This run uses the IHP SG13G2 PDK with a modified .lib file. The gates' delay, capacitance and power values were changed, so the results differ from those of the original IHP SG13G2. The other PDK files (.lef, .gds, wire RC) are unchanged.

File: config.mk
export PLATFORM = ihp-sg13g2
export DESIGN_NAME = fft_bitrev_buffer
export DESIGN_NICKNAME = d
export VERILOG_FILES = /design/src/rtl/fft_bitrev_buffer.sv
export SDC_FILE = /design/constraint.sdc
export NUM_CORES = 1
export LEC_CHECK = 0
export ABC_AREA = 1
export BUFFER_PORTS_ARGS = -buffer_cell sg13g2_buf_2
export CAP_MARGIN = 20
export CORE_MARGIN = 25
export CORE_UTILIZATION = 65
export DETAILED_ROUTE_END_ITERATION = 8
export LIB_FILES = /design/modified/sg13g2_stdcell_typ_1p20V_25C.lib
export PLACE_DENSITY_LB_ADDON = 0.3
export SYNTH_ARGS = -nofsm -noshare
export SYNTH_HDL_FRONTEND = slang
export SYNTH_SLANG_ARGS = --single-unit
File: constraint.sdc
create_clock -name clk -period 2 [get_ports clk]
set_input_delay 0.6 -clock clk [delete_from_list [all_inputs] [get_ports clk]]
set_output_delay 0.6 -clock clk [all_outputs]
set_load 0.05 [all_outputs]
File: src/rtl/fft_bitrev_buffer.sv
// Ping-pong reorder buffer: collects N natural-order samples per bank and replays each packet
// in bit-reversed order. Optional natural-order replay via `FFT_BITREV_BYPASS_EN (adds port bypass).
module fft_bitrev_buffer #(
    parameter int Q_IN  = 15,
    parameter int N     = 8,
    parameter int LOG2N = 3
) (
    input  logic          clk,
    input  logic          reset,
    input  logic          valid_in,
    output logic          ready_out,
    input  logic [Q_IN:0] data_in_real,
    output logic          valid_out,
    input  logic          ready_in,
    output logic [3:0]    addr_out,
    output logic [Q_IN:0] data_out_real,
    output logic          last_out
`ifdef FFT_BITREV_BYPASS_EN
    ,
    input  logic          bypass
`endif
);

    localparam logic [0:0]       S_IDLE = 1'b0;
    localparam logic [0:0]       S_SEND = 1'b1;
    localparam logic [LOG2N-1:0] K_LAST = LOG2N'(N - 1);

    logic signed [Q_IN:0] mem_q [2][N];

    logic             rdy_en_q;
    logic             wr_bank_q, wr_bank_d;
    logic             rd_bank_q, rd_bank_d;
    logic [1:0]       full_q, full_d;
    logic [1:0]       set_full, clr_full;
    logic [LOG2N-1:0] wcnt_q, wcnt_d;
    logic [LOG2N-1:0] rcnt_q, rcnt_d;
    logic [0:0]       state_q, state_d;
    logic             valid_q, valid_d;
    logic signed [Q_IN:0] data_q, data_d;
    logic [3:0]       addr_q, addr_d;
    logic             last_q, last_d;
    logic             byp_q, byp_d;
    logic             byp_start;
    logic             wr_en;
    logic [LOG2N-1:0] k_next;

`ifdef FFT_BITREV_BYPASS_EN
    assign byp_start = bypass;
`else
    assign byp_start = 1'b0;
`endif

    function automatic logic [LOG2N-1:0] bitrev(input logic [LOG2N-1:0] k);
        logic [LOG2N-1:0] r;
        for (int i = 0; i < LOG2N; i++) begin
            r[i] = k[LOG2N-1-i];
        end
        return r;
    endfunction

    function automatic logic [LOG2N-1:0] rd_index(input logic [LOG2N-1:0] k, input logic nat);
        return nat ? k : bitrev(k);
    endfunction

    // ready_out is forced low until the first clock after reset release.
    assign ready_out = rdy_en_q && !full_q[wr_bank_q];
    assign wr_en     = valid_in && ready_out;

    assign valid_out     = valid_q;
    assign data_out_real = data_q;
    assign addr_out      = addr_q;
    assign last_out      = last_q;

    always_ff @(posedge clk) begin
        if (wr_en) begin
            mem_q[wr_bank_q][wcnt_q] <= signed'(data_in_real);
        end
    end

    always_comb begin
        wcnt_d    = wcnt_q;
        wr_bank_d = wr_bank_q;
        set_full  = 2'b00;
        if (wr_en) begin
            if (wcnt_q == K_LAST) begin
                wcnt_d              = '0;
                wr_bank_d           = ~wr_bank_q;
                set_full[wr_bank_q] = 1'b1;
            end else begin
                wcnt_d = wcnt_q + 1'b1;
            end
        end
    end

    assign k_next = rcnt_q + 1'b1;

    always_comb begin
        state_d   = state_q;
        rcnt_d    = rcnt_q;
        rd_bank_d = rd_bank_q;
        valid_d   = valid_q;
        data_d    = data_q;
        addr_d    = addr_q;
        last_d    = last_q;
        byp_d     = byp_q;
        clr_full  = 2'b00;
        case (state_q)
            S_IDLE: begin
                if (full_q[rd_bank_q]) begin
                    state_d = S_SEND;
                    rcnt_d  = '0;
                    valid_d = 1'b1;
                    byp_d   = byp_start;
                    data_d  = mem_q[rd_bank_q][rd_index('0, byp_start)];
                    addr_d  = '0;
                    last_d  = 1'b0;
                end
            end
            default: begin
                if (valid_q && ready_in) begin
                    if (rcnt_q != K_LAST) begin
                        rcnt_d = k_next;
                        data_d = mem_q[rd_bank_q][rd_index(k_next, byp_q)];
                        addr_d = 4'(k_next);
                        last_d = (k_next == K_LAST);
                    end else begin
                        clr_full[rd_bank_q] = 1'b1;
                        rd_bank_d           = ~rd_bank_q;
                        // Other bank already complete: start it on the very next beat.
                        if (full_q[~rd_bank_q]) begin
                            rcnt_d = '0;
                            byp_d  = byp_start;
                            data_d = mem_q[~rd_bank_q][rd_index('0, byp_start)];
                            addr_d = '0;
                            last_d = 1'b0;
                        end else begin
                            state_d = S_IDLE;
                            valid_d = 1'b0;
                        end
                    end
                end
            end
        endcase
    end

    assign full_d = (full_q & ~clr_full) | set_full;

    always_ff @(posedge clk or negedge reset) begin
        if (!reset) begin
            rdy_en_q  <= 1'b0;
            wr_bank_q <= 1'b0;
            rd_bank_q <= 1'b0;
            full_q    <= 2'b00;
            wcnt_q    <= '0;
            rcnt_q    <= '0;
            state_q   <= S_IDLE;
            valid_q   <= 1'b0;
            data_q    <= '0;
            addr_q    <= '0;
            last_q    <= 1'b0;
            byp_q     <= 1'b0;
        end else begin
            rdy_en_q  <= 1'b1;
            wr_bank_q <= wr_bank_d;
            rd_bank_q <= rd_bank_d;
            full_q    <= full_d;
            wcnt_q    <= wcnt_d;
            rcnt_q    <= rcnt_d;
            state_q   <= state_d;
            valid_q   <= valid_d;
            data_q    <= data_d;
            addr_q    <= addr_d;
            last_q    <= last_d;
            byp_q     <= byp_d;
        end
    end

endmodule
File: ihp-sg13g2_excerpts/config.mk
# Some lines of ihp-sg13g2/config.mk
# A value set with ?= is a default, which the design's own settings replace.
export DONT_USE_CELLS += \
sg13g2_lgcp_1 \
sg13g2_sighold \
sg13g2_slgcp_1 \
sg13g2_dfrbp_2
export IO_PLACER_V ?= Metal2
export IO_PLACER_H ?= Metal3
export CORE_MARGIN ?= 17.5
export PLACE_DENSITY ?= 0.65
export MIN_ROUTING_LAYER    ?= Metal2
export MAX_ROUTING_LAYER    ?= Metal5
File: ihp-sg13g2_excerpts/tech.lef
# Some lines of ihp-sg13g2/lef/sg13g2_tech.lef
LAYER Metal2
  TYPE ROUTING ;
  DIRECTION VERTICAL ;
  PITCH 0.48 ;
  WIDTH 0.20 ;
END Metal2
LAYER Metal3
  TYPE ROUTING ;
  DIRECTION HORIZONTAL ;
  PITCH 0.42 ;
  WIDTH 0.20 ;
END Metal3
LAYER Metal4
  TYPE ROUTING ;
  DIRECTION VERTICAL ;
  PITCH 0.48 ;
  WIDTH 0.20 ;
END Metal4
LAYER Metal5
  TYPE ROUTING ;
  DIRECTION HORIZONTAL ;
  PITCH 0.42 ;
  WIDTH 0.20 ;
END Metal5
# Some lines of ihp-sg13g2/lef/sg13g2_stdcell.lef
SITE CoreSite
  CLASS CORE ;
  SIZE 0.48 BY 3.78 ;
END CoreSite
File: ihp-sg13g2_excerpts/setRC.tcl
# Some lines of ihp-sg13g2/setRC.tcl
# Resistance in kohm and capacitance in pF, per um of wire. Final timing uses extracted values instead.
set_layer_rc -layer Metal2 -resistance 2.53519E-03 -capacitance 1.69121E-04
set_layer_rc -layer Metal3 -resistance 1.54329E-03 -capacitance 1.82832E-04
set_layer_rc -layer Metal4 -resistance 6.31424E-04 -capacitance 1.66454E-04
set_layer_rc -layer Metal5 -resistance 6.84051E-04 -capacitance 8.57431E-05
set_wire_rc -signal -resistance 2.07259E-03 -capacitance 1.73072E-04
set_wire_rc -clock -resistance 2.48603E-03 -capacitance 1.44812E-04
File: ihp-sg13g2_excerpts/modified/cells.lib
/* modified .lib: these are not the original PDK's values */
/* An excerpt, not the whole library; the values are the modified ones that the flow read. It holds,
   for a selection of cell families, the type with the most total area after synthesis of run 1. It
   also covers part of the worst setup path after layout of run 1. Some of that path's arcs have
   their delay table, with only the index points near the path's slews and loads. Where several
   tables fit an arc's edges, the slowest sets its delay; tables that set no delay on this path are
   left out. The other tables are samples, cut to their first index points. Everything else is left
   out. */
/* /design/modified/sg13g2_stdcell_typ_1p20V_25C.lib (modified) */
library (sg13g2_stdcell_typ_1p20V_25C) {
  delay_model : table_lookup;
  capacitive_load_unit (1,pf);
  leakage_power_unit : "1pW";
  time_unit : "1ns";
  voltage_unit : "1V";
  input_threshold_pct_fall : 50;
  input_threshold_pct_rise : 50;
  nom_voltage : 1.2;
  output_threshold_pct_fall : 50;
  output_threshold_pct_rise : 50;
  slew_lower_threshold_pct_fall : 20;
  slew_lower_threshold_pct_rise : 20;
  slew_upper_threshold_pct_fall : 80;
  slew_upper_threshold_pct_rise : 80;
  power_lut_template (POWER_7x7ds1) {
    variable_1 : input_transition_time;
    variable_2 : total_output_net_capacitance;
  }
  lu_table_template (TIMING_DELAY_7x7ds1) {
    variable_1 : input_net_transition;
    variable_2 : total_output_net_capacitance;
  }
  power_lut_template (passive_POWER_7x1ds1) {
    variable_1 : input_transition_time;
  }
  cell (sg13g2_a21oi_2) {
    area : 14.5152;
    cell_leakage_power : 398.366;
    pin (Y) {
      direction : "output";
      function : "!((A1*A2)+B1)";
      max_capacitance : 0.6;
      timing () {
        related_pin : "B1";
        timing_sense : negative_unate;
        timing_type : combinational;
        when : "(A1 * !A2)";
        cell_rise (TIMING_DELAY_7x7ds1) {
          index_1 ("0.0186, 0.0966");
          index_2 ("0.001, 0.0468");
          values ( \
            "0.0546709, 0.240989", \
            "0.0898338, 0.28891" \
          );
        }
      }
    }
    pin (A1) {
      direction : "input";
      capacitance : 0.00552239;
    }
    pin (A2) {
      direction : "input";
      capacitance : 0.00577627;
    }
    pin (B1) {
      direction : "input";
      capacitance : 0.0053581;
    }
  }
  cell (sg13g2_and2_1) {
    area : 9.072;
    cell_leakage_power : 211.919;
    pin (X) {
      direction : "output";
      function : "(A*B)";
      max_capacitance : 0.3;
      timing () {
        related_pin : "A";
        timing_sense : positive_unate;
        timing_type : combinational;
        cell_rise (TIMING_DELAY_7x7ds1) {
          index_1 ("0.0186, 0.0966");
          index_2 ("0.039, 0.0648, 0.108");
          values ( \
            "0.209178, 0.292984, 0.433056", \
            "0.24789, 0.33188, 0.471874" \
          );
        }
      }
    }
    pin (A) {
      direction : "input";
      capacitance : 0.00294937;
    }
    pin (B) {
      direction : "input";
      capacitance : 0.0029419;
    }
  }
  cell (sg13g2_buf_2) {
    area : 9.072;
    pin (X) {
      direction : "output";
      function : "A";
      max_capacitance : 0.6;
      timing () {
        related_pin : "A";
        timing_sense : positive_unate;
        timing_type : combinational;
        cell_rise (TIMING_DELAY_7x7ds1) {
          index_1 ("0.0186, 0.0966, 0.174");
          index_2 ("0.0468, 0.078");
          values ( \
            "0.133774, 0.180165", \
            "0.174606, 0.220946", \
            "0.201855, 0.248266" \
          );
        }
      }
    }
    pin (A) {
      direction : "input";
      capacitance : 0.00324788;
    }
  }
  cell (sg13g2_buf_8) {
    area : 23.5872;
    cell_leakage_power : 852.009;
    pin (X) {
      direction : "output";
      function : "A";
      max_capacitance : 2.4;
    }
    pin (A) {
      direction : "input";
      capacitance : 0.0106216;
    }
  }
  cell (sg13g2_dfrbpq_1) {
    area : 48.9888;
    cell_leakage_power : 699.407;
    pin (Q) {
      direction : "output";
      function : "IQ";
      max_capacitance : 0.3;
      timing () {
        related_pin : "CLK";
        timing_sense : non_unate;
        timing_type : rising_edge;
        cell_fall (TIMING_DELAY_7x7ds1) {
          index_1 ("0.0186, 0.0966");
          index_2 ("0.001, 0.0234, 0.039, 0.0648");
          values ( \
            "0.121885, 0.165203, 0.192547, 0.237679", \
            "0.151596, 0.195014, 0.222466, 0.267574" \
          );
        }
      }
    }
    pin (CLK) {
      direction : "input";
      capacitance : 0.0026312;
      internal_power () {
        rise_power (passive_POWER_7x1ds1) {
          index_1 ("0.0186, 0.0966");
          values ( \
            "0.00883744, 0.0085284" \
          );
        }
      }
    }
    pin (D) {
      direction : "input";
      capacitance : 0.00134864;
    }
    pin (RESET_B) {
      direction : "input";
      capacitance : 0.00483233;
    }
    ff (IQ,IQN) {
      clear : "RESET_B'";
      clocked_on : "CLK";
      next_state : "D";
    }
  }
  cell (sg13g2_inv_1) {
    area : 5.4432;
    cell_leakage_power : 68.6735;
    pin (Y) {
      direction : "output";
      function : "!(A)";
      max_capacitance : 0.3;
    }
    pin (A) {
      direction : "input";
      capacitance : 0.00358431;
    }
  }
  cell (sg13g2_inv_4) {
    area : 10.8864;
    pin (Y) {
      direction : "output";
      function : "!(A)";
      max_capacitance : 1.2;
      timing () {
        related_pin : "A";
        timing_sense : negative_unate;
        timing_type : combinational;
        cell_rise (TIMING_DELAY_7x7ds1) {
          index_1 ("0.0186, 0.0966, 0.174");
          index_2 ("0.001, 0.0936");
          values ( \
            "0.0222243, 0.112265", \
            "0.0413178, 0.168676", \
            "0.0505013, 0.213252" \
          );
        }
      }
    }
    pin (A) {
      direction : "input";
      capacitance : 0.0140264;
    }
  }
  cell (sg13g2_mux2_1) {
    area : 18.144;
    cell_leakage_power : 317.777;
    pin (X) {
      direction : "output";
      function : "(!S*A0)+(S*A1)";
      max_capacitance : 0.3;
      timing () {
        related_pin : "A0";
        timing_sense : positive_unate;
        timing_type : combinational;
        cell_rise (TIMING_DELAY_7x7ds1) {
          index_1 ("0.0186, 0.0966, 0.174");
          index_2 ("0.001, 0.0234, 0.039");
          values ( \
            "0.0964255, 0.182619, 0.236797", \
            "0.13977, 0.226369, 0.280665", \
            "0.169266, 0.256955, 0.311426" \
          );
        }
      }
    }
    pin (A0) {
      direction : "input";
      capacitance : 0.00264152;
    }
    pin (A1) {
      direction : "input";
      capacitance : 0.00274038;
    }
    pin (S) {
      direction : "input";
      capacitance : 0.00479779;
    }
  }
  cell (sg13g2_nand2_1) {
    area : 7.2576;
    cell_leakage_power : 112.931;
    pin (Y) {
      direction : "output";
      function : "!(A*B)";
      max_capacitance : 0.3;
    }
    pin (A) {
      direction : "input";
      capacitance : 0.00259734;
    }
    pin (B) {
      direction : "input";
      capacitance : 0.00268031;
    }
  }
  cell (sg13g2_nand2_2) {
    area : 10.8864;
    pin (Y) {
      direction : "output";
      function : "!(A*B)";
      max_capacitance : 0.6;
      timing () {
        related_pin : "A";
        timing_sense : negative_unate;
        timing_type : combinational;
        cell_fall (TIMING_DELAY_7x7ds1) {
          index_1 ("0.0186, 0.0966, 0.174");
          index_2 ("0.001, 0.0468");
          values ( \
            "0.0374746, 0.173457", \
            "0.0656967, 0.229345", \
            "0.0816202, 0.277888" \
          );
        }
      }
    }
    pin (A) {
      direction : "input";
      capacitance : 0.00503246;
    }
    pin (B) {
      direction : "input";
      capacitance : 0.00514182;
    }
  }
  cell (sg13g2_nor2_1) {
    area : 7.2576;
    cell_leakage_power : 113.605;
    pin (Y) {
      direction : "output";
      function : "!(A+B)";
      max_capacitance : 0.3;
      internal_power () {
        related_pin : "B";
        rise_power (POWER_7x7ds1) {
          index_1 ("0.0186, 0.0966, 0.174");
          index_2 ("0.001, 0.0234");
          values ( \
            "0.00169615, 0.0020134", \
            "0.00163281, 0.00182107", \
            "0.00174982, 0.00180427" \
          );
        }
      }
    }
    pin (A) {
      direction : "input";
      capacitance : 0.00398329;
    }
    pin (B) {
      direction : "input";
      capacitance : 0.00382397;
    }
  }
  cell (sg13g2_nor3_2) {
    area : 16.3296;
    pin (Y) {
      direction : "output";
      function : "!(A+B+C)";
      max_capacitance : 0.6;
      timing () {
        related_pin : "C";
        timing_sense : negative_unate;
        timing_type : combinational;
        cell_rise (TIMING_DELAY_7x7ds1) {
          index_1 ("0.174, 0.3294");
          index_2 ("0.001, 0.0468");
          values ( \
            "0.0712224, 0.266431", \
            "0.0878798, 0.316887" \
          );
        }
      }
    }
    pin (A) {
      direction : "input";
      capacitance : 0.00754519;
    }
    pin (B) {
      direction : "input";
      capacitance : 0.00753486;
    }
    pin (C) {
      direction : "input";
      capacitance : 0.00729912;
    }
  }
  cell (sg13g2_o21ai_1) {
    area : 9.072;
    cell_leakage_power : 110.177;
    pin (Y) {
      direction : "output";
      function : "!((A1+A2)*B1)";
      max_capacitance : 0.3;
      timing () {
        related_pin : "A1";
        timing_sense : negative_unate;
        timing_type : combinational;
        cell_fall (TIMING_DELAY_7x7ds1) {
          index_1 ("0.0186, 0.0966");
          index_2 ("0.001, 0.0234, 0.039");
          values ( \
            "0.0417084, 0.127246, 0.185486", \
            "0.065891, 0.158899, 0.217562" \
          );
        }
      }
      internal_power () {
        related_pin : "B1";
        rise_power (POWER_7x7ds1) {
          index_1 ("0.0186, 0.0966");
          index_2 ("0.001, 0.0234");
          values ( \
            "0.00195054, 0.00254204", \
            "0.0017739, 0.00227019" \
          );
        }
      }
    }
    pin (A1) {
      direction : "input";
      capacitance : 0.00364127;
    }
    pin (A2) {
      direction : "input";
      capacitance : 0.00360785;
    }
    pin (B1) {
      direction : "input";
      capacitance : 0.0034664;
    }
  }
  cell (sg13g2_tiehi) {
    area : 7.2576;
    cell_leakage_power : 72.5826;
    pin (L_HI) {
      direction : "output";
      function : "1";
    }
  }
  cell (sg13g2_xnor2_1) {
    area : 14.5152;
    cell_leakage_power : 212.296;
    pin (Y) {
      direction : "output";
      function : "!(A^B)";
      max_capacitance : 0.3;
      timing () {
        related_pin : "A";
        timing_sense : non_unate;
        timing_type : combinational;
        cell_rise (TIMING_DELAY_7x7ds1) {
          index_1 ("0.0186, 0.0966, 0.174");
          index_2 ("0.001, 0.0234");
          values ( \
            "0.0489565, 0.167773", \
            "0.073744, 0.196725", \
            "0.0891425, 0.22173" \
          );
        }
      }
    }
    pin (A) {
      direction : "input";
      capacitance : 0.00736454;
    }
    pin (B) {
      direction : "input";
      capacitance : 0.00666569;
    }
  }
}
The following results are with the modified .lib, not the original.
# ---- Use of the excerpt's cells after synthesis of run 1
# cell_type n area_um2
set synth_cell_usage {}
lappend synth_cell_usage {dfrbpq_1 286 14010.8}
lappend synth_cell_usage {nor2_1 310 2249.9}
lappend synth_cell_usage {o21ai_1 202 1832.5}
lappend synth_cell_usage {a21oi_2 116 1683.8}
lappend synth_cell_usage {buf_8 46 1085.0}
lappend synth_cell_usage {nand2_1 100 725.8}
lappend synth_cell_usage {inv_1 98 533.4}
lappend synth_cell_usage {nand2_2 29 315.7}
lappend synth_cell_usage {buf_2 34 308.4}
lappend synth_cell_usage {nor3_2 14 228.6}
lappend synth_cell_usage {mux2_1 4 72.6}
lappend synth_cell_usage {xnor2_1 4 58.1}
lappend synth_cell_usage {inv_4 2 21.8}
lappend synth_cell_usage {and2_1 1 9.1}
lappend synth_cell_usage {tiehi 1 7.3}
lappend synth_cell_usage {{other types (16)} 433 4114.9}
lappend synth_cell_usage {{all cells} 1680 27257.5}

# ---- Worst setup path after layout of run 1, arc by arc
# Extracted parasitics: loads include the wires, and delays are computed at the effective capacitance, not at the whole load.
dict set report layout_path_start {
  kind {register to register}
  launch_clock_arrival_ns 0.3477
}
# cell_type pins edge_in_out input_wire_delay_ns input_transition_ns fanout load_cap_pF arc_delay_ns out_arrival_ns
set layout_arcs {}
lappend layout_arcs {dfrbpq_1 {CLK to Q} {rise to fall} 0.0000 0.0276 4 0.0378 0.1936 0.5413}
lappend layout_arcs {inv_4 {A to Y} {fall to rise} 0.0004 0.0956 6 0.0464 0.1028 0.6445}
lappend layout_arcs {o21ai_1 {A1 to Y} {rise to fall} 0.0007 0.0881 1 0.0063 0.0851 0.7303}
lappend layout_arcs {a21oi_2 {B1 to Y} {fall to rise} 0.0001 0.0546 2 0.0097 0.1074 0.8378}
lappend layout_arcs {and2_1 {A to X} {rise to rise} 0.0001 0.0939 7 0.0484 0.2763 1.1142}
lappend layout_arcs {nand2_2 {B to Y} {rise to fall} 0.0012 0.2366 6 0.0552 0.3268 1.4422}
lappend layout_arcs {nor3_2 {C to Y} {fall to rise} 0.0011 0.2574 4 0.0307 0.2181 1.6614}
lappend layout_arcs {buf_8 {A to X} {rise to rise} 0.0004 0.2186 8 0.0626 0.1625 1.8243}
lappend layout_arcs {buf_2 {A to X} {rise to rise} 0.0022 0.0533 8 0.0579 0.1675 1.9939}
lappend layout_arcs {nand2_2 {A to Y} {rise to fall} 0.0017 0.1320 1 0.0064 0.0939 2.0895}
lappend layout_arcs {o21ai_1 {B1 to Y} {fall to rise} 0.0001 0.0671 1 0.0068 0.0579 2.1475}
dict set report layout_path_end {
  arrival_time_ns 2.1476
  t_required_ns 2.2417
  path_slack_ns 0.0942
}

The following results are with the modified .lib, not the original.
==> impl_summary.md, run 1 <==
Timing
The final critical-path required period is 1910 ps. At the pin with the least slew margin, the transition time is between 400 and 500 ps. The clock skew is 9.86 ps. The peak clock frequency supported by timing is approximately 0.52 GHz. Setup violations remaining at the end of the flow were counted as 0. The number of pins with negative max-slew slack in the final report was 0.

The number of max-fanout violations in the final report was 0. The worst slew margin relative to its limit is 83.0%. The final critical-path share of the clock period is 95.3%. The number of failing hold endpoints at the final stage came to 0.

Yosys
For this run, the number of Yosys warnings is 1. The post-synthesis cell count is between 1500 and 2000. The post-synthesis average cell area is 16.2 sq um.

The number of synthesized register bits is 286. The most instantiated flip-flop cell in the synthesis netlist is dfrbpq_1. The portion of the post-synthesis area used by sequential elements is 51.4%. The synthesized netlist occupies a cell area of 27300 sq um.

The post-synthesis cell type count is 31.

Die
In this run the count of I/O pins placed on the die edge is 43. The floorplan has between 50 and 60 rows. The die height is 255 microns. The core region is 40900 sq um. Measured along the x axis, the die boundary spans 255 microns. The die covers approximately 65000 sq um. The effective utilization at floorplan is 66.7%. The well-tap cell count is 0.

Worst setup path
For the worst setup path, the data arrival time is 2150 ps. The critical path data required time is ~2200 ps. The kind of launch point of the worst setup path is a flop. The type of the setup path with the least slack is reg -> reg. The largest driver fanout on the critical path is 8. The worst register-to-register path has a setup slack of about 94 ps. The kind of end point of the critical path is a flop.

Place
The port buffer count is 41. The number of cells in the design after placement is 2070. Summed over all nets, the half-perimeter wirelength after detailed placement is 43200 microns. The congestion estimate from routability-driven global placement came to between 0.5 and 0.6.

Summing all placed instances gives a cell area of 29600 sq um.

Pwr
The power share of the clock group is 19.7%. Sequential cells burn 45.8% of the power. The internal power consumption is 14400 uW. The part of the total power dissipated in combinational logic is approximately a third. The leakage power total is slightly above 1 uW. Across the VDD grid, the largest voltage drop is 16.7 mV. In this run the power spent charging and discharging nets is between 8000 and 9000 uW. The power per cell area is 709 nW/um^2. Net switching is between 30% and 40% of the power.

Global routing
The number of antenna violations at the first check in global routing is 0. The global-route wire length before repair is 88100 microns. The via count of the first global-routing pass is 12570. The all-layer global routing usage is 11.5%. The largest net degree at the start of global routing is 9. After global routing the overflow that remains totals 0.

Detailed routing
The antenna violation net count after detailed routing is 0. The via count of the routed design is 12742. Dividing the detail-routed wire length by the instance count gives 26.8 microns. In the routed design, unresolved DRC markers number 0. Dividing the detail-routed via count by the number of cells gives between 5 and 6. The routed wire length on Metal3 is 24300 microns. The detailed router put a total of around 30000 microns of wire on Metal2. Wire segments on Metal4 add up to roughly 3100 microns in the final route.

The first detailed-routing pass ran for 5 iterations. In this run, the number of DRC markers left after iteration 0 of detailed routing was about 1200. Summed over all layers, the routed wires come to 57000 microns.

Finish
The summed area of non-filler cells in the final layout is 31800 sq um. Across the whole layout, storage elements account for 14000 sq um. The number of diodes added for antenna fixing is 0. Relative to the synthesized area, the layout overhead comes to 16.5%. Of the cells placed in the final design, the portion with a size suffix greater than 1 is about a fifth. The final cell count without fillers is 2125.

In the final layout, the multi-input gates occupy 10800 sq um. The final net count is about 2100. Fill cells in the final layout number 1696.

Run
The tool flagged a number of max-cap violations equal to 0.

CTS
The number of clock buffers added by TritonCTS is 45. The count of cells resized by post-cts repair is 0. For this design, the sink count on the clock tree is 286. After clock tree synthesis, the clock-pin slew on the worst setup and hold paths is 30 ps. At the later pin of the worst-skew pair, clock insertion delay measures 360 ps. The clock tree from TritonCTS is done. The number of H-tree levels is 3. In this run, post-CTS hold repair placed 0 buffers. The root buffer cell chosen for the clock tree is buf_8.

The maximum clock path buffer count is 3.

Outcome
The run finished with clean final reports.

Min path
The tightest min-delay check is of the reg -> reg type.
-- routing by layer --
| layer | share of wire, % | vias to the layer above | GRT usage (%) |
|---|---|---|---|
| Metal1 | - | 6373 | - |
| Metal2 | 52 | 5869 | 29.7 |
| Metal3 | 43 | 493 | 17.5 |
| Metal4 | 5.5 | 7 | 0.260 |
| Metal5 | 0.047 | - | 0 |
-- state kept, by name, indices dropped and copies added (netlist names) --
name and count:
addr_out 3, rdy_en_q 1, state_q 1, wcnt_q 3, full_q 2, valid_out 1, last_out 1, rd_bank_q 1
mem_q 256, wr_bank_q 1, data_out_real 16
-- cells in the final DEF (no fill, tap or decap), types with 90 or more instances in the layout --
| cell | instances |
|---|---|
| buf_2 | 90 |
| tiehi | 257 |
| a21oi_2 | 116 |
| inv_1 | 98 |
| a21oi_1 | 110 |
| nand2_1 | 100 |
| dfrbpq_1 | 286 |
| nor3_1 | 112 |
| nor2_1 | 310 |
| buf_1 | 157 |
| o21ai_1 | 202 |
-- logic make-up after synthesis --
| kind of cell | Yosys count | synth area share, % |
|---|---|---|
| buf+inv | 236 | 8.94 |
| xor+xnor | 4 | 0.213 |
| compound gates | 443 | 17.3 |
| flops | 286 | 51.4 |
| simple gates | 705 | 21.8 |
| mux | 4 | 0.266 |
| other cells | 2 | 0.0533 |
-- power by group through the flow --
stage	sequential, uW	combinational (uW)	clock, uW
5_1_grt	10500	8580	4640
6_report	10300	7760	4430
3_5_place_dp	10300	7490	0
2_1_floorplan	10300	5200	0
4_1_cts	10300	7620	4420
3_3_place_gp	10200	7210	0
-- cells in the mapped netlist, types with 2 or more instances --
| cell type | instances | area share, % |
|---|---|---|
| nand2b_1 | 7 | 0.23 |
| mux2_1 | 4 | 0.27 |
| inv_2 | 7 | 0.19 |
| nor3_1 | 112 | 3.7 |
| nor2b_1 | 50 | 1.7 |
| a22oi_1 | 5 | 0.20 |
| a21oi_1 | 110 | 3.7 |
| xnor2_1 | 4 | 0.21 |
| nor3_2 | 14 | 0.84 |
| nand2_1 | 100 | 2.7 |
| nor2_2 | 77 | 3.1 |
| nand2_2 | 29 | 1.2 |
| dfrbpq_1 | 286 | 51 |
| buf_1 | 42 | 1.1 |
| buf_8 | 46 | 4.0 |
| o21ai_1 | 202 | 6.7 |
| buf_4 | 6 | 0.32 |
| a21oi_2 | 116 | 6.2 |
| a221oi_1 | 9 | 0.48 |
| nor2_1 | 310 | 8.3 |
| inv_4 | 2 | 0.080 |
| inv_1 | 98 | 2.0 |
| nand3_1 | 3 | 0.10 |
| buf_2 | 34 | 1.1 |
-- through the flow --
step           worst slack (ps)  setup TNS (ps)  hold slack [ps]  power [uW]  utilization (%)
6_report                   94.2               0              258       22500             77.7
5_1_grt                   -7.46           -7.46              273       23700             77.7
4_1_cts                    47.9               0              254       22300             77.5
3_5_place_dp              -90.5           -1910              247       17800             72.5
3_3_place_gp              -44.8            -433              244       17400             72.5
2_1_floorplan               376               0              231       15500                -
-- worst paths after layout --
check | start | end | cells after the start
max in group asynchronous | reset | data_out_real[13] | 3
min | data_out_real[10] | data_out_real[10] | 2
max reg2reg | wr_bank_q | mem_q[0][50] | 10
min in group asynchronous | reset | valid_out | 1
min reg2reg | data_out_real[10] | data_out_real[10] | 2
max | wr_bank_q | mem_q[0][50] | 10
-- final cells by class --
| type | count | area share (%) |
|---|---|---|
| timing repair buffer | 268 | 7.63 |
| clock buffer | 50 | 6.43 |
| multi-input combinational | 1156 | 34.0 |
| inverter | 107 | 1.91 |
| tie | 258 | 5.90 |
| sequential | 286 | 44.1 |
-- timing repair --
action	CTS	global route
endpoints found under the setup margin	0	39
endpoints found under the hold margin	0	0
setup buffers	0	5
-- worst max-delay path, cell delays in order (launching register included) --
cell and delay, ps:
dfrbpq_1 190, inv_4 100, o21ai_1 90, a21oi_2 110, and2_1 280, nand2_2 330
nor3_2 220, buf_8 160, buf_2 170, nand2_2 90, o21ai_1 60
Power figures use the tool's default switching activity.
==> run 2: changes to the inputs <==
--- a/config.mk
+++ b/config.mk
@@ -11,3 +11,3 @@
 export CORE_MARGIN = 25
-export CORE_UTILIZATION = 65
+export CORE_UTILIZATION = 30
 export DETAILED_ROUTE_END_ITERATION = 8
==> constraint.sdc (replaced) <==
create_clock -name clk -period 2 [get_ports clk]
set_input_delay 0.2 -clock clk [delete_from_list [all_inputs] [get_ports clk]]
set_output_delay 0.2 -clock clk [all_outputs]
set_load 0.05 [all_outputs]
The following results are with the modified .lib, not the original.
==> impl_summary.md, run 2 (synthesis results as in run 1) <==
Finish
The most frequent standard cell in the layout excluding fill and tap cells was nor2_1 (unchanged). The filler cell count is 5826 (was 1696). The flip-flop count of the largest register after layout is 256 (unchanged). The final cell count without fillers came to 2119 (was 2125). The proportion of layout cells with a drive suffix above 1 was 19.2% (about the same).

The register bank with the most flops is mem_q (unchanged). The synthesis-to-finish area growth came to 17.4% (was 16.5%). Most frequent cells in the layout: 310 x nor2_1, 286 x dfrbpq_1, 257 x tiehi (unchanged). The final net count is 2136 (was 2142). The number of diodes added for antenna fixing came to 0 (unchanged).

Die
The area enclosed by the die boundary came to 124000 sq um (was 64900 sq um). The effective utilization at floorplan was 30.3% (was 66.7%). The row count was 79 (was 53). The number of I/O pins is 43 (unchanged). The die height came to 351 microns (was 255 microns). The well-tap cell count is 0 (unchanged). The chip width is 351 microns (was 255 microns). The core outline area is 89900 sq um (was 40900 sq um).

Global routing
The largest net degree at the start of global routing is 9 (unchanged). The remaining global-route overflow was 0 (unchanged). The all-layer global routing usage came to 6.18% (was 11.5%). The global-route wire length before repair was 89100 microns (was 88100 microns). The via count of the first global-routing pass came to 12605 (was 12570). The number of antenna violations at the first check in global routing came to 0 (unchanged).

CTS
The number of hold-repair buffers added at the cts stage is 0 (unchanged). The number of H-tree levels was 3 (unchanged). The register clock-pin slew on the reported worst setup and hold paths is 30 ps (about the same). The number of buffers added by the clock tree synthesis step came to 45 (unchanged).

The count of cells resized by post-cts repair is 0 (unchanged). The buffer count from post-CTS setup fixing is 0 (unchanged). The maximum clock path buffer count is 3 (unchanged). The number of clock sinks is 286 (unchanged). The root buffer selected by CTS is buf_16 (was buf_8). The later-pin clock latency in the skew report is 310 ps (was 360 ps). The clock tree from TritonCTS was done (unchanged).

Min path
The path category of the worst min-delay check is in -> async (was reg -> reg).

Timing
The setup TNS after final layout came to 0 ps (unchanged). The worst slew margin relative to its limit is 82.9% (was 83.0%). The number of pins with negative max-slew slack in the final report is 0 (unchanged). The peak clock frequency supported by timing is 0.547 GHz (was 0.525 GHz). The transition at the pin with the smallest max-transition slack is 428 ps (was 426 ps). The setup-violating endpoint count in the final report is 0 (unchanged). The final critical-path required period is 1830 ps (was 1910 ps). The number of max-fanout violations in the final report was 0 (unchanged). The number of failing hold endpoints at the final stage is 0 (unchanged). Setup repair after global routing left no endpoint under its margin. The worst setup margin is 171 ps (was 94.2 ps). The clock skew was 10.5 ps (was 9.86 ps). The final critical-path share of the clock period is 91.4% (was 95.3%).

Detailed routing
The per-cell routed wire length is 27.5 microns (was 26.8 microns). The wire length on Metal2 is 29100 microns (was 29500 microns). The final wirelength came to 58300 microns (was 57000 microns). The via count of the routed design is 12108 (was 12742). The routed wire length on Metal3 is 28600 microns (was 24300 microns). The post-detailed-route via-to-cell ratio came to 5.71 (was 6.00). The number of violations reported at the end of detailed-routing iteration 0 is 487 (was 1161).

The Metal4 routed wirelength came to 676 microns (was 3150 microns). The first-pass detailed-route iteration total is 4 (was 5). The antenna violation net count after detailed routing is 0 (unchanged).

The post-route DRC violation count is 0 (unchanged).

Pwr
The leakage power total was 4.76 uW (was 1.02 uW). The power per cell area was 709 nW/um^2 (about the same). The worst-case vdd ir drop is 8.30 mV (was 16.7 mV).

Worst setup path
The signal arrival time at the worst endpoint came to 2040 ps (was 2150 ps). The critical path data required time was 2210 ps (was 2240 ps). The critical path's top delay family is simple AND/OR/NAND/NOR gates (unchanged).

The register-to-register setup slack is 170 ps (was 90 ps). The worst reg-to-reg path cell count is 9 (was 10). The delay of the slowest cell on the worst path is 380 ps (was 330 ps). The largest driver fanout on the critical path is 7 (was 8). The number of buffers and inverters on the critical path is 2 (was 3).

The critical path depth came to 9 (was 10). The master of the slowest instance on the critical path was nor3_2 (was nand2_2). The cell type with the highest occurrence count on the critical path is o21ai_1. Cell Chain, Critical Path: inv_4, o21ai_1, a21oi_2, and2_1, nand2_2, nor3_2, buf_4, nand2_1, o21ai_1 (was inv_4, o21ai_1, a21oi_2, and2_1, nand2_2, nor3_2, buf_8, buf_2, nand2_2, o21ai_1). The type of the setup path with the least slack is reg -> reg (unchanged). The end of the critical path is mem_q[0][123] (was mem_q[0][50]). The launch point of the worst path is wr_bank_q (unchanged). The kind of launch point of the worst setup path is a flop (unchanged). The beginning of the worst register-to-register path is wr_bank_q (unchanged).

The destination of the worst register-to-register timing path is mem_q[0][123] (was mem_q[0][50]). The kind of end point of the critical path was a flop (unchanged).

Place
The post-placement setup slack came to 119 ps (was -90.5 ps). The number of cells in the design after placement is 2058 (was 2070). The sum of net half-perimeters after detailed placement is 45400 microns (was 43200 microns).

The routability congestion estimate is 0.523 (was 0.508). The port buffer count came to 41 (unchanged).

Outcome
Status: finished clean (unchanged).

Run
The number of max-cap violations is 0 (unchanged).
## run 2: worst min-delay path by stage
stage                       endpoint  slack, ps  depth (start not counted)             start
floorplan                  full_q[1]        230                          2         full_q[1]
global placement           full_q[1]        250                          2         full_q[1]
detailed placement  data_out_real[4]        250                          2  data_out_real[4]
CTS                        full_q[0]         30                          1             reset
global route               full_q[0]         40                          1             reset
finish                     full_q[0]         90                          1             reset
## run 2: where the power goes
group / total, uW / switching (uW) / internal (uW)
registers: 10300 / 1150 / 9150
clock network: 4860 / 1920 / 2930
logic: 7550 / 4930 / 2610
## run 2: metrics by stage
stage	hold slack (ps)	instance area [sq um]	util, %	power [uW]
detailed placement	250	29600	32.9	17900
CTS	31.5	31800	35.4	22800
floorplan	231	29100	-	15500
global route	37.5	32000	35.6	24100
global placement	249	29600	32.9	17700
finish	89.6	32000	35.6	22700
## run 2: cell type report
type | instances | area (sq um) | area share (%)
sequential | 286 | 14000 | 43.8
timing repair buffer | 262 | 2480 | 7.76
multi-input combinational | 1156 | 10800 | 33.7
inverter | 107 | 606 | 1.89
tie | 258 | 1870 | 5.85
clock buffer | 50 | 2240 | 6.99
## run 2: worst register-to-register path, stage by stage, from the launching register on
cell,delay (ps)
dfrbpq_1,180
inv_4,60
o21ai_1,70
a21oi_2,100
and2_1,250
nand2_2,310
nor3_2,380
buf_4,250
nand2_1,80
o21ai_1,50
## run 2: per-layer routing
layer   up-vias  share of wire, %  global-route usage (%)
Metal1     6370                 -                       -
Metal2     5622                50                    14.0
Metal3      116                49                    11.0
Metal4        0               1.2                       0
Metal5        -                 0                       0
==> run 3: changes to the inputs <==
GPL_TIMING_DRIVEN = 0   (was not set)
The following results are with the modified .lib, not the original.
==> impl_summary.md, run 3 (synthesis results as in run 1) <==
Detailed routing
The post-detailed-route via-to-cell ratio is 6.13 (was 5.71). The routed wire length on Metal3 came to 39100 microns (was 28600 microns). The via count of the routed design came to 13295 (was 12108). The final wirelength was 80500 microns (was 58300 microns). The Metal4 routed wirelength came to 3460 microns (was 676 microns). The first-pass detailed-route iteration total is 4 (unchanged). The wire length on Metal2 is 37900 microns (was 29100 microns).

The post-route DRC violation count came to 0 (unchanged). The per-cell routed wire length was 37.1 microns (was 27.5 microns). The antenna violation net count after detailed routing is 0 (unchanged). The number of violations reported at the end of detailed-routing iteration 0 is 824 (was 487).

Global routing
The global-route wire length before repair is 113000 microns (was 89100 microns). The number of antenna violations at the first check in global routing is 1 (was 0). The via count of the first global-routing pass came to 13259 (was 12605). The remaining global-route overflow is 0 (unchanged). The largest net degree at the start of global routing is 9 (unchanged). The all-layer global routing usage is 8.43% (was 6.18%).

Pwr
The leakage power total is 4.71 uW (was 4.76 uW). The worst-case vdd ir drop is 21.0 mV (was 8.30 mV). The power per cell area is 728 nW/um^2 (was 709 nW/um^2).

CTS
The later-pin clock latency in the skew report is 310 ps (about the same). The clock tree from TritonCTS is done (unchanged). The register clock-pin slew on the reported worst setup and hold paths is 30 ps (about the same).

The number of hold-repair buffers added at the cts stage is 0 (unchanged). The number of H-tree levels was 3 (unchanged). The maximum clock path buffer count is 3 (unchanged).

The root buffer selected by CTS is buf_16 (unchanged). The number of clock sinks is 286 (unchanged). The number of buffers added by the clock tree synthesis step is 45 (unchanged).

Timing
The final critical-path required period is 1930 ps (was 1830 ps). The number of failing hold endpoints at the final stage is 0 (unchanged). The worst slew margin relative to its limit is 80.9% (was 82.9%). RSZ-0062 raised after global routing: no (unchanged). The final critical-path share of the clock period is 96.7% (was 91.4%).

The number of max-fanout violations in the final report is 0 (unchanged). The peak clock frequency supported by timing came to 0.517 GHz (was 0.547 GHz). The transition at the pin with the smallest max-transition slack was 479 ps (was 428 ps).

The clock skew was 6.21 ps (was 10.5 ps). The number of pins with negative max-slew slack in the final report was 0 (unchanged). The hold slack is 108 ps (was 89.6 ps).

The worst setup margin is 65.2 ps (was 171 ps). The setup-violating endpoint count in the final report came to 0 (unchanged).

Die
The core outline area is 89900 sq um (unchanged). The effective utilization at floorplan is 30.3% (unchanged). The well-tap cell count came to 0 (unchanged). The row count is 79 (unchanged). The die height is 351 microns (unchanged). The chip width is 351 microns (unchanged). The area enclosed by the die boundary is 124000 sq um (unchanged). The number of I/O pins came to 43 (unchanged).

Worst setup path
The destination of the worst register-to-register timing path is data_out_real[7] (was mem_q[0][123]). The register-to-register setup slack was 70 ps (was 170 ps). The type of the setup path with the least slack is reg -> reg (unchanged). The critical path data required time is 2220 ps (was 2210 ps). The beginning of the worst register-to-register path is rd_bank_q (was wr_bank_q). The kind of end point of the critical path is a flop (unchanged).

The kind of launch point of the worst setup path is a flop (unchanged). The signal arrival time at the worst endpoint is 2150 ps (was 2040 ps). The largest driver fanout on the critical path is 8 (was 7). The worst reg-to-reg path cell count is 13 (was 9).

Finish
The register bank with the most flops is mem_q (unchanged). The final net count is 2185 (was 2136). The most frequent standard cell in the layout excluding fill and tap cells is nor2_1 (unchanged).

The area occupied by multi-input gates is 10900 sq um (was 10800 sq um). The summed area of non-filler cells in the final layout is 33200 sq um (was 32000 sq um). Most frequent cells in the layout: 307 x nor2_1, 284 x dfrbpq_1, 257 x tiehi (was 310 x nor2_1, 286 x dfrbpq_1, 257 x tiehi).

The filler cell count is 5737 (was 5826). The final cell count without fillers is 2168 (was 2119). The post-route core utilization is 36.9% (was 35.6%).

The area of all sequential standard cells is 14000 sq um (about the same). The flip-flop count of the largest register after layout is 256 (unchanged). The proportion of layout cells with a drive suffix above 1 is 23.4% (was 19.2%). The number of diodes added for antenna fixing is 0 (unchanged). The synthesis-to-finish area growth is 21.8% (was 17.4%).

Min path
The startpoint identified for the worst hold timing path is data_in_real[15]. The number of instances on the worst hold path is 3. The path category of the worst min-delay check is in -> reg (was in -> async). The worst hold path terminates at mem_q[1][127].

Place
The port buffer count is 37 (was 41). The total cell area at the placement stage is 30400 sq um (was 29600 sq um). The routability congestion estimate was 0.525 (was 0.523).

The post-placement setup slack is -508 ps (was 119 ps). The sum of net half-perimeters after detailed placement is 64200 microns (was 45400 microns). The number of cells in the design after placement is 2104 (was 2058).

Run
The number of max-cap violations came to 0 (unchanged).

Outcome
Status: finished clean (unchanged).
-- run 3: cell type report --
| type | count | area share, % |
|---|---|---|
| sequential | 286 | 42.2 |
| multi-input combinational | 1156 | 32.8 |
| clock buffer | 50 | 6.74 |
| tie | 258 | 5.64 |
| buffer | 129 | 5.55 |
| timing repair buffer | 182 | 5.26 |
| inverter | 107 | 1.84 |
-- run 3: per-layer routing --
metal | up-vias | part of all wire [%] | GRT usage, %
Metal5 | - | 0.13 | 0
Metal4 | 14 | 4.3 | 0.182
Metal3 | 444 | 49 | 14.8
Metal2 | 6379 | 47 | 19.1
Metal1 | 6458 | - | -
-- run 3: worst max path at each step --
stage          slack, ps               end        start  cells past startpoint
3_3_place_gp        -140  data_out_real[7]  addr_out[0]                     13
6_report              70  data_out_real[7]    rd_bank_q                     13
3_5_place_dp        -510  data_out_real[6]  addr_out[0]                     15
5_1_grt                1  data_out_real[7]    rd_bank_q                     13
4_1_cts               -1  data_out_real[6]  addr_out[1]                     14
2_1_floorplan        380      mem_q[0][25]    wr_bank_q                     11
-- run 3: what timing repair did --
item / 4_1_cts / 5_1_grt
setup buffers: 5 / 9
pin swaps: 5 / 8
endpoints found under the setup margin: 35 / 124
resized for setup: 57 / 48
endpoints found under the hold margin: 0 / 0
-- run 3: through the flow --
stage	TNS [ps]	total power, uW
after floorplan	0	15500
after global placement	-462	18200
after detailed placement	-6480	18800
after CTS	-1.19	23800
after global routing	0	25300
final	0	24200
-- run 3: report_power, final --
part	internal (uW)	switching, uW	total (uW)
registers	9150	1090	10200
clock network	2930	1960	4890
logic	2930	6120	9040
total	15000	9160	24200
-- run 3: critical path, cell delays in order (launching register included) --
cell and delay (ps):
dfrbpq_1 130, buf_4 100, inv_2 120, buf_2 130, buf_2 140, buf_2 150, buf_2 190, a21oi_1 140
o21ai_1 170, o21ai_1 140, nor3_2 190, nor2_1 100, nor2b_2 90, nor2_1 40
